[config.mk]
export PLATFORM = ihp-sg13g2
export DESIGN_NAME = instr_encoder
export DESIGN_NICKNAME = d
export VERILOG_FILES = /design/src/rtl/instr_encoder.sv
export SDC_FILE = /design/constraint.sdc
export NUM_CORES = 1
export LEC_CHECK = 0
export BUFFER_PORTS_ARGS = -buffer_cell sg13g2_buf_2
export CORE_UTILIZATION = 30
export DETAILED_ROUTE_END_ITERATION = 10
export MAX_ROUTING_LAYER = Metal4
export PLACE_DENSITY = 0.55
export SETUP_SLACK_MARGIN = 0.15
export SYNTH_ARGS = -nofsm -noshare
export SYNTH_HDL_FRONTEND = slang
export SYNTH_SLANG_ARGS = --single-unit
export TNS_END_PERCENT = 100
[constraint.sdc]
create_clock -name clk -period 1.3 [get_ports clk]
set_input_delay 0.065 -clock clk [delete_from_list [all_inputs] [get_ports clk]]
set_output_delay 0.065 -clock clk [all_outputs]
set_load 0.005 [all_outputs]
[src/rtl/instr_encoder.sv]
// instr_encoder: packs decoded fields into 32-bit words for instruction RAM.
// Option macro INSTR_ENCODER_HALT_APPEND_EN appends a halt word on finish.
module instr_encoder #(
  parameter int N     = 32,
  parameter int AW    = 8,
  parameter int DEPTH = 256
) (
  input  logic          clk,
  input  logic          reset,
  input  logic          clear,
  input  logic          in_valid,
  output logic          in_ready,
  input  logic [1:0]    fmt,
  input  logic [2:0]    op,
  input  logic [1:0]    func,
  input  logic [4:0]    rw,
  input  logic [4:0]    ra,
  input  logic [4:0]    rb,
  input  logic [N-1:0]  imm,
  input  logic          finish,
  output logic          mem_we,
  output logic [AW-1:0] mem_addr,
  output logic [N-1:0]  mem_wd,
  output logic [AW:0]   count,
  output logic          full,
  output logic          done,
  output logic          err
);

  typedef enum logic [1:0] {
    S_RUN,
    S_FULL,
    S_HALT,
    S_DONE
  } state_t;

`ifdef INSTR_ENCODER_HALT_APPEND_EN
  localparam int     CAP_I = DEPTH - 1;
  localparam state_t S_FIN = S_HALT;
`else
  localparam int     CAP_I = DEPTH;
  localparam state_t S_FIN = S_DONE;
`endif

  localparam logic [AW:0]  CAP    = (AW+1)'(CAP_I);
  localparam logic [AW:0]  ONE    = (AW+1)'(1);
  localparam logic [N-1:0] HALT_W = {3'b111, {(N-3){1'b0}}};

  state_t       state;
  state_t       state_n;
  logic [N-1:0] word;
  logic         bad;
  logic         is_r;
  logic         is_i;
  logic         is_ri;
  logic         xfer;
  logic         wr_user;
  logic         halt_wr;
  logic [AW:0]  count_inc;

  assign is_r      = (fmt == 2'b00);
  assign is_i      = (fmt == 2'b01);
  assign is_ri     = (fmt == 2'b10);
  assign xfer      = in_valid && in_ready;
  assign wr_user   = xfer && !bad && !clear;
  assign count_inc = count + ONE;

`ifdef INSTR_ENCODER_HALT_APPEND_EN
  assign halt_wr = (state == S_HALT);
`else
  assign halt_wr = 1'b0;
`endif

  // Field packing and range check of the immediate
  always_comb begin
    word = '0;
    bad  = 1'b0;
    unique case (1'b1)
      is_r: begin
        word[31:29] = op;
        word[28:24] = rw;
        word[23:19] = ra;
        word[18:14] = rb;
        word[1:0]   = func;
      end
      is_i: begin
        word[31:29] = op;
        word[28:0]  = imm[28:0];
        bad         = |imm[N-1:29];
      end
      is_ri: begin
        word[31:29] = op;
        word[28:24] = rw;
        word[23:19] = ra;
        word[18:0]  = imm[18:0];
        bad         = |imm[N-1:19];
      end
      default: bad = 1'b1;
    endcase
  end

  // State register
  always_ff @(posedge clk or negedge reset) begin
    if (!reset) state <= S_RUN;
    else        state <= state_n;
  end

  // Next-state logic; clear overrides finish and transfers
  always_comb begin
    state_n = state;
    if (clear) begin
      state_n = S_RUN;
    end else begin
      unique case (state)
        S_RUN: begin
          if (finish)
            state_n = S_FIN;
          else if (wr_user && count_inc == CAP)
            state_n = S_FULL;
        end
        S_FULL: if (finish) state_n = S_FIN;
        S_HALT: state_n = S_DONE;
        S_DONE: state_n = S_DONE;
        default: state_n = S_RUN;
      endcase
    end
  end

  // State-decoded outputs; ready is held low during reset
  always_comb begin
    in_ready = reset && (state == S_RUN);
    done     = (state == S_DONE);
    full     = (count >= CAP);
  end

  // Registered write port, word counter and sticky reject flag
  always_ff @(posedge clk or negedge reset) begin
    if (!reset) begin
      mem_we   <= 1'b0;
      mem_addr <= '0;
      mem_wd   <= '0;
      count    <= '0;
      err      <= 1'b0;
    end else if (clear) begin
      mem_we <= 1'b0;
      count  <= '0;
      err    <= 1'b0;
    end else begin
      mem_we <= wr_user || halt_wr;
      if (wr_user) begin
        mem_addr <= count[AW-1:0];
        mem_wd   <= word;
        count    <= count_inc;
      end else if (halt_wr) begin
        mem_addr <= count[AW-1:0];
        mem_wd   <= HALT_W;
        count    <= count_inc;
      end
      if (xfer && bad) err <= 1'b1;
    end
  end

endmodule

==> results.yml, run 1 <==
run_status:
  status: "finished clean"
worst_setup_path:
  setup.worst_path.start_class: "flip-flop"
  max_stage_delay_ns: 0.20
  cp_slowest_cell: "dfrbpq_2"
  path_max_fanout: 8
  cp.required_ns: 1.42
  crit_buf_inv: 2
  cp-end-kind: "flip-flop"
  arrival_ns: 1.26
  critPathKind: "flip-flop to flip-flop"
  worstPathCellList: "or2_1, or4_1, a21o_2, buf_8, buf_16, mux2_1"
  crit_family: "simple AND/OR/NAND/NOR gates"
route:
  drtAntennaViolNets: 0
  drtIter0Drc: 89
  dr_wl_metal4_um: 132
  dr_wl_metal3_um: 5350
  routedWlPerCell_um: 27.5
  drt_pre_antenna_iters: 4
  drt-vias-per-instance: 5.53
  routed_wl_um: 11700
  wl_metal2_um: 6250
  vias: 2355
  drc: 0
timing:
  slew_viol_final: 0
  worstMarginPinSlew_ns: 0.275
  finalCritPeriodShare_pct: 87.4
  rsz0062_at_grt: "true"
  setup_viol: 0
  finalSetupTns_ns: 0
  drv_fanout: 0
  fmax_ghz: 0.880
  finalHoldViolCount: 0
  slew_headroom_pct: 89.0
  worst_clock_skew_ns: 0.00575
  period_needed_ns: 1.14
global_routing:
  grt_pass1_wl_um: 17700
  grt_use_total_pct: 8.57
  globalRoutemetal3Util_pct: 9.91
  grt_max_degree: 9
  grt.metal4_usage_pct: 0
  antenna_found_initial: 0
  grt-ovfl-total: 0
  use_metal2_pct: 15.4
  grt_pass1_vias: 2581
  busiest_layer: "Metal2"
synthesis:
  synth_area_mm2: 0.00464
  syn-num-nets: 317
  yosysTopAreaCell: "dfrbpq_1"
  synth_comb_area_leader: "simple AND/OR/NAND/NOR gates"
  synthMostInstantiatedCell: "dfrbpq_1"
  syn_avg_cell_area_um2: 18.0
  ys_warn_count: 1
  synthDistinctLibCells: 29
  synth_flop_cell: "dfrbpq_1"
  ys_seq_area_share_pct: 56.0
  syn_inst: 258
  synth.area.top_cells: "dfrbpq_1 (56%), o21ai_1 (7.6%), mux2_1 (5.1%), a22oi_1 (4.0%), nand2_1 (3.8%)"
  synth_top_area_share_pct: 56.0
  synth-seq-cells: 53
  synthSimpleGateAreaFrac_pct: 15.6
  synth_common_cells: "dfrbpq_1 (53), o21ai_1 (39), inv_1 (24), nand2_1 (24), nand3_1 (19)"
  synth_compound_area_share_pct: 14.8
  synth_xor_area_share_pct: 1.25
  synthMuxAreaShare_pct: 5.09
layout:
  seq_area_mm2: 0.00260
  fill_cells: 930
  drive_above_1_share_pct: 34.7
  diodes: 0
  nNetsFinal: 484
  multiInputGateArea_mm2: 0.00171
  syn_to_final_growth_pct: 37.5
  stdcell_count: 426
clocking:
  numCtsBuffers: 9
  h-tree-depth: 3
  cts_sinks: 53
  clockBufferDepth: 2
  cts_tree: "done"
  cts_root_buffer: "buf_4"
  clock_latency_ns: 0.24
  path_clk_slew_ns: 0.05
placement:
  routabilityCongestion: 0.684
  io_buffers: 112
  dp.final_hpwl_um: 9260
  dp_cells: 392
power_and_ir_drop:
  ir_drop_mv: 8.44
  powerDensity_mw_per_mm2: 581
  power_leakage_nw: 576
die:
  taps: 0
  dieWidth_um: 159
  initial_utilization_pct: 30.9
  core_area_mm2: 0.0150
  fp.dieArea_mm2: 0.0254
  rows: 32
  die_h_um: 159
  io_pins: 113
flow_run:
  cap_violations: 0
min_path:
  min_path_type: "input port to flip-flop"
[flip-flops by register name, summed over array words and instances (netlist names)]
register,cells
mem_wd,32
count,9
mem_addr,8
state,2
err,1
mem_we,1
[repair_timing]
| item | in CTS | in global routing |
|---|---|---|
| setup endpoints to repair | 30 | 37 |
| resized for setup | 13 | 20 |
| setup buffers | 2 | 5 |
| hold buffers | 15 | 0 |
| endpoints found under the hold margin | 15 | 0 |
| pin swaps | 3 | 9 |
[through the flow]
step | instance area, um^2 | setup slack, ns | utilization [%] | power, mW | hold slack, ns
floorplan | 4640 | 0.203 | - | 2.75 | 0.162
finish | 6380 | 0.164 | 42.6 | 3.70 | 0.0252
CTS | 6190 | 0.153 | 41.4 | 3.73 | 0.0223
global placement | 5740 | 0.0935 | 38.3 | 3.08 | 0.231
global route | 6380 | 0.102 | 42.6 | 3.87 | 0.0238
detailed placement | 5740 | 0.0302 | 38.3 | 3.08 | 0.233
[final cells by class]
cell class	instances	share of cell area [%]
Multi-Input combinational cell	166	26.8
Timing Repair Buffer	170	27.7
Clock inverter	3	0.256
Sequential cell	53	40.8
Clock buffer	9	2.05
Inverter	25	2.33
[worst paths after layout]
kind / from / end / slack, ns / cells past startpoint
min: finish / state[1]$_DFFE_PN0P_ / 0.03 / 3
min reg2reg: mem_addr[5]$_DFFE_PN0P_ / mem_addr[5]$_DFFE_PN0P_ / 0.29 / 2
max in group asynchronous: reset / mem_addr[3]$_DFFE_PN0P_ / 0.56 / 4
min in group asynchronous: reset / mem_wd[20]$_DFFE_PN0P_ / 0.19 / 2
max: state[1]$_DFFE_PN0P_ / mem_addr[4]$_DFFE_PN0P_ / 0.16 / 6
max reg2reg: state[1]$_DFFE_PN0P_ / mem_addr[4]$_DFFE_PN0P_ / 0.16 / 6
[routing by layer]
metal   share of wire, %  up-vias
Metal1                 -     1279
Metal2                53     1061
Metal3                46       15
Metal4               1.1        0
Metal5                 0        -
[placed cells by master (no fill, tap or decap), types with 5 or more instances in the layout]
master	count
a21oi_1	9
a22oi_1	17
buf_1	28
buf_2	118
buf_4	10
buf_8	6
dfrbpq_1	49
dlygate4sd3_1	15
inv_1	27
mux2_1	13
nand2_1	24
nand3_1	19
nand4_1	5
nor2_1	10
o21ai_1	39
[worst register-to-register path: stages, from the launching register on]
cell	delay [ns]
dfrbpq_2	0.20
or2_1	0.12
or4_1	0.18
a21o_2	0.20
buf_8	0.12
buf_16	0.08
mux2_1	0.12
[power breakdown]
| group | total, mW | switching [mW] | internal [mW] |
|---|---|---|---|
| clock | 0.621 | 0.357 | 0.263 |
| combinational | 0.526 | 0.240 | 0.286 |
| sequential | 2.56 | 0.0722 | 2.48 |
| total | 3.70 | 0.670 | 3.03 |
[logic make-up after synthesis]
family / Yosys count
muxes: 13
xor gates and xnor gates: 4
DFF: 53
AOI/OAI and AO/OA: 70
and+or+nand+nor: 79
buffers and inverters: 39
(Power assumes the default switching activity.)
==> run 2: changes to the inputs <==
--- a/config.mk
+++ b/config.mk
@@ -5,11 +5,12 @@
 export SDC_FILE = /design/constraint.sdc
 export NUM_CORES = 1
 export LEC_CHECK = 0
+export ABC_AREA = 1
 export BUFFER_PORTS_ARGS = -buffer_cell sg13g2_buf_2
 export CORE_UTILIZATION = 30
 export DETAILED_ROUTE_END_ITERATION = 10
 export MAX_ROUTING_LAYER = Metal4
-export PLACE_DENSITY = 0.55
+export PLACE_DENSITY = 0.56
 export SETUP_SLACK_MARGIN = 0.15
 export SYNTH_ARGS = -nofsm -noshare
 export SYNTH_HDL_FRONTEND = slang
==> results.yml, run 2 <==
run_status:
  status: "finished clean"
placement:
  io_buffers: 112
  place_area_mm2: 0.00563
  routabilityCongestion: 0.685
  dp.final_hpwl_um: 8620
  dp_cells: 401
  dp_slack_ns: -0.000422
route:
  drtAntennaViolNets: 0
  wl_metal2_um: 6450
  drt_pre_antenna_iters: 4
  drtIter0Drc: 116
  dr_wl_metal3_um: 4670
  routed_wl_um: 11200
  vias: 2359
  drt-vias-per-instance: 5.24
  dr_wl_metal4_um: 120
  drc: 0
  routedWlPerCell_um: 25.0
clocking:
  h-tree-depth: 3
  cts_sinks: 53
  clock_latency_ns: 0.23
  cts_root_buffer: "buf_4"
  numCtsBuffers: 9
  path_clk_slew_ns: 0.05
  clockBufferDepth: 2
  cts_tree: "done"
synthesis:
  syn_inst: 266
  ys_warn_count: 1
  synth_compound_area_share_pct: 14.1
  synth_common_cells: "dfrbpq_1 (53), nand2_1 (51), nor2_1 (33)"
  synth_flop_cell: "dfrbpq_1"
  syn-num-nets: 325
  synthMuxAreaShare_pct: 0
  syn_avg_cell_area_um2: 16.7
  synthMostInstantiatedCell: "dfrbpq_1"
  synthDistinctLibCells: 23
  synth_top_area_share_pct: 58.3
  synth.area.top_cells: "dfrbpq_1 (58%), nand2_1 (8.3%), nor2_1 (5.4%), o21ai_1 (5.1%), a21oi_1 (4.9%)"
  synth_xor_area_share_pct: 1.96
  synth_comb_area_leader: "simple AND/OR/NAND/NOR gates"
  yosysTopAreaCell: "dfrbpq_1"
  synth_area_mm2: 0.00445
  synthSimpleGateAreaFrac_pct: 19.9
  synth-seq-cells: 53
  ys_seq_area_share_pct: 58.3
timing:
  worstMarginPinSlew_ns: 0.367
  drv_fanout: 0
  finalHoldViolCount: 0
  holdWs_ns: 0.0529
  slew_viol_final: 0
  fmax_ghz: 0.865
  finalCritPeriodShare_pct: 88.9
  slew_headroom_pct: 85.4
  period_needed_ns: 1.16
  finalSetupTns_ns: 0
  rsz0062_at_grt: "true"
  setup_viol: 0
  worst_slack_ns: 0.145
  worst_clock_skew_ns: 0.00315
flow_run:
  cap_violations: 0
worst_setup_path:
  r2r_end: "mem_addr[3]$_DFFE_PN0P_"
  path_max_fanout: 7
  timing.rr.start: "state[0]$_DFFE_PN0P_"
  crit_buf_inv: 3
  setup.worst_path.start_class: "flip-flop"
  reg2reg_depth: 9
  arrival_ns: 1.27
  ff2ff_setup_slack_ns: 0.14
  critPathKind: "flip-flop to flip-flop"
  worstPathCellList: "nor3_2, and2_1, nand3_1, nor2_2, buf_8, buf_8, buf_16, nor2_2, a21oi_2"
  cp-end-kind: "flip-flop"
  cp_slowest_cell: "dfrbpq_2"
  max_stage_delay_ns: 0.20
  cp.required_ns: 1.42
  crit_family: "simple AND/OR/NAND/NOR gates"
global_routing:
  grt_pass1_vias: 2531
  grt_pass1_wl_um: 16600
  grt_use_total_pct: 8.41
  grt-ovfl-total: 0
  antenna_found_initial: 0
  grt_max_degree: 9
power_and_ir_drop:
  ir_drop_mv: 8.59
  p_total_mw: 3.87
  powerDensity_mw_per_mm2: 557
  power_leakage_nw: 513
die:
  dieWidth_um: 157
  fp.dieArea_mm2: 0.0246
  rows: 31
  initial_utilization_pct: 31.3
  core_area_mm2: 0.0142
  taps: 0
  die_h_um: 157
  io_pins: 113
layout:
  nNetsFinal: 508
  fin_util_pct: 48.8
  top_register: "mem_wd"
  syn_to_final_growth_pct: 56.1
  mostFrequentLayoutCell: "buf_2"
  diodes: 0
  largest_reg_flops: 32
  largestRegisters: "mem_wd x32, count x9, mem_addr x8"
  finalInstanceArea_mm2: 0.00695
  layout_common_cells: "buf_2 (116), dfrbpq_1 (51), nand2_1 (45)"
  stdcell_count: 450
  drive_above_1_share_pct: 42.4
min_path:
  holdPathEnd: "mem_wd[15]$_DFFE_PN0P_"
  hp-start: "imm[15]"
  hold_depth: 3
  min_path_type: "input port to flip-flop"
run 2: power breakdown:
| group | total, mW | switching [mW] | internal [mW] |
|---|---|---|---|
| Clock | 0.620 | 0.357 | 0.263 |
| Combinational | 0.614 | 0.263 | 0.352 |
| Sequential | 2.64 | 0.100 | 2.54 |
run 2: cells by family after synthesis:
logic type / after synthesis
AOI/OAI and AO/OA: 66
xor gates and xnor gates: 6
buffers and inverters: 28
DFF: 53
and+or+nand+nor: 113
run 2: layout make-up:
class,count,area (um^2)
fillers,834,7280
flip-flops and latches,53,2600
repair buffers,184,2330
multi-input cells,185,1760
clock buffers,9,131
inverters,16,116
clock inverters,3,16.3
run 2: worst max-delay path by stage:
stage	to	cells after the start	slack [ns]	from
2_1_floorplan	mem_addr[5]$_DFFE_PN0P_	7	0.15	state[1]$_DFFE_PN0P_
3_3_place_gp	mem_wd[21]$_DFFE_PN0P_	12	0.08	imm[25]
3_5_place_dp	mem_wd[21]$_DFFE_PN0P_	12	-0.0004	imm[25]
4_1_cts	mem_wd[23]$_DFFE_PN0P_	8	0.15	state[1]$_DFFE_PN0P_
5_1_grt	in_ready	9	0.01	state[0]$_DFFE_PN0P_
6_report	mem_addr[3]$_DFFE_PN0P_	9	0.14	state[0]$_DFFE_PN0P_
run 2: timing repair:
action | 4_1_cts | 5_1_grt
hold buffers | 16 | 0
endpoints found under the setup margin | 46 | 52
pin swaps | 4 | 16
setup buffers | 13 | 8
hold endpoints to repair | 16 | 0
resized for setup | 10 | 79
run 2: worst register-to-register path, stage delays in order, from the launching register on:
cell and delay, ns:
dfrbpq_2 0.20, nor3_2 0.11, and2_1 0.12, nand3_1 0.10
nor2_2 0.14, buf_8 0.14, buf_8 0.08, buf_16 0.07
nor2_2 0.03, a21oi_2 0.05
run 2: routing by layer:
layer,GRT usage (%),vias up,share of wire (%)
Metal3,9.36,30,42
Metal1,-,1300,-
Metal2,15.5,1029,57
Metal4,0.0927,0,1.1
Metal5,-,-,0
==> run 3: changes to the inputs <==
--- a/config.mk
+++ b/config.mk
@@ -8,11 +8,10 @@
 export ABC_AREA = 1
 export BUFFER_PORTS_ARGS = -buffer_cell sg13g2_buf_2
 export CORE_UTILIZATION = 30
+export CTS_BUF_LIST = sg13g2_buf_8
 export DETAILED_ROUTE_END_ITERATION = 10
 export MAX_ROUTING_LAYER = Metal4
-export PLACE_DENSITY = 0.56
 export SETUP_SLACK_MARGIN = 0.15
 export SYNTH_ARGS = -nofsm -noshare
 export SYNTH_HDL_FRONTEND = slang
 export SYNTH_SLANG_ARGS = --single-unit
-export TNS_END_PERCENT = 100
==> results.yml, run 3 (synthesis results as in run 2) <==
clocking:
  cts_sinks: 53
  cts_root_buffer: "buf_8"
  clock_latency_ns: 0.17
  h-tree-depth: 3
  path_clk_slew_ns: 0.03
  ctsHoldBuffers: 0
  clockBufferDepth: 2
  cts_tree: "done"
  numCtsBuffers: 9
layout:
  drive_above_1_share_pct: 38.2
  syn_to_final_growth_pct: 42.5
  mostFrequentLayoutCell: "buf_2"
  fill_cells: 895
  diodes: 0
  largestRegisters: "mem_wd x32, count x9, mem_addr x8"
  fin_util_pct: 44.6
  largest_reg_flops: 32
  stdcell_count: 427
  layout_common_cells: "buf_2 (117), dfrbpq_1 (51), nand2_1 (49)"
  top_register: "mem_wd"
  nNetsFinal: 485
global_routing:
  antenna_found_initial: 0
  grt-ovfl-total: 0
  grt_use_total_pct: 7.93
  grt_pass1_wl_um: 15600
  grt_max_degree: 9
  grt_pass1_vias: 2398
placement:
  dp.final_hpwl_um: 8540
  dp_cells: 399
  io_buffers: 112
  routabilityCongestion: 0.711
die:
  io_pins: 113
  rows: 31
  die_h_um: 157
  taps: 0
  dieWidth_um: 157
  initial_utilization_pct: 31.3
  core_area_mm2: 0.0142
  fp.dieArea_mm2: 0.0246
route:
  vias: 2303
  routedWlPerCell_um: 25.1
  drtAntennaViolNets: 0
  drt_pre_antenna_iters: 4
  routed_wl_um: 10700
  drtIter0Drc: 91
  drt-vias-per-instance: 5.39
  drc: 0
worst_setup_path:
  path_max_fanout: 6
  max_stage_delay_ns: 0.19
  cp-end-kind: "flip-flop"
  cp_slowest_cell: "dfrbpq_2"
  critPathKind: "flip-flop to flip-flop"
  arrival_ns: 1.17
  cp.required_ns: 1.35
  worstPathCellList: "nor3_2, and2_1, nand3_1, nor2_2, buf_2, buf_8, buf_1, nand2_1, o21ai_1"
  setup.worst_path.start_class: "flip-flop"
timing:
  worstMarginPinSlew_ns: 0.280
  fmax_ghz: 0.887
  finalHoldViolCount: 0
  finalCritPeriodShare_pct: 86.7
  rsz0062_at_grt: "true"
  slew_viol_final: 0
  worst_clock_skew_ns: 0.00199
  slew_headroom_pct: 88.8
  period_needed_ns: 1.13
  setup_viol: 0
  finalSetupTns_ns: 0
  drv_fanout: 0
min_path:
  min_path_type: "input port to flip-flop"
run_status:
  status: "finished clean"
power_and_ir_drop:
  ir_drop_mv: 5.18
  power_leakage_nw: 531
  powerDensity_mw_per_mm2: 644
flow_run:
  cap_violations: 0
==> run 3: cell types whose count changed in the layout (fill, tap and decap cells not counted), sizes merged <==
cell,change
buf,-7
dlygate4sd3,-16
==> run 3: area by class of cell <==
type | count | area (um^2) | area share, %
Clock inverter | 3 | 16.3 | 0.257
Multi-Input combinational cell | 185 | 1670 | 26.3
Sequential cell | 53 | 2600 | 41.0
Clock buffer | 9 | 212 | 3.35
Timing Repair Buffer | 161 | 1750 | 27.6
Inverter | 16 | 99.8 | 1.57
==> run 3: worst max-delay path, delay by kind of cell, from the launching register on <==
kind | cells | cell delay, ns
and+or+nand+nor | 5 | 0.49
AOI/OAI and AO/OA | 1 | 0.04
DFF | 1 | 0.19
buffers and inverters | 3 | 0.28
==> run 3: final timing paths <==
kind / start / to / slack [ns] / depth (start not counted)
max in group asynchronous: reset / mem_wd[20]$_DFFE_PN0P_ / 0.45 / 4
worst min register to register: mem_wd[12]$_DFFE_PN0P_ / mem_wd[12]$_DFFE_PN0P_ / 0.28 / 2
worst max-delay path: state[1]$_DFFE_PN0P_ / mem_addr[6]$_DFFE_PN0P_ / 0.17 / 9
worst max register to register: state[1]$_DFFE_PN0P_ / mem_addr[6]$_DFFE_PN0P_ / 0.17 / 9
min in group asynchronous: reset / mem_wd[6]$_DFFE_PN0P_ / 0.29 / 2
worst min-delay path: imm[2] / mem_wd[2]$_DFFE_PN0P_ / 0.07 / 3
==> run 3: report_power, final <==
part / internal (mW) / switching [mW]
Combinational: 0.297 / 0.249
Clock: 0.517 / 0.391
Sequential: 2.55 / 0.0851
Total: 3.36 / 0.725
==> run 3: through the flow <==
step                      hold WS, ns  total power [mW]  setup WS (ns)  instance area, um^2
after floorplan                 0.121              2.82          0.152                 4450
after global placement          0.240              3.17          0.122                 5580
after detailed placement        0.243              3.18         0.0509                 5580
after CTS                      0.0537              4.11          0.152                 5920
after global routing           0.0545              4.27         0.0858                 6340
final                          0.0666              4.09          0.173                 6340
==> run 3: metal layers <==
layer	share of wire, %	routed length, um	vias to the layer above	global-route usage (%)
Metal2	54	5770	1028	13.5
Metal1	-	-	1253	-
Metal5	0	0	-	-
Metal4	0.98	105	0	0
Metal3	45	4840	22	9.79
==> run 3: timing repair <==
item	4_1_cts	5_1_grt
setup buffers	7	9
resized for setup	10	48
setup endpoints to repair	28	48
pin swaps	3	9
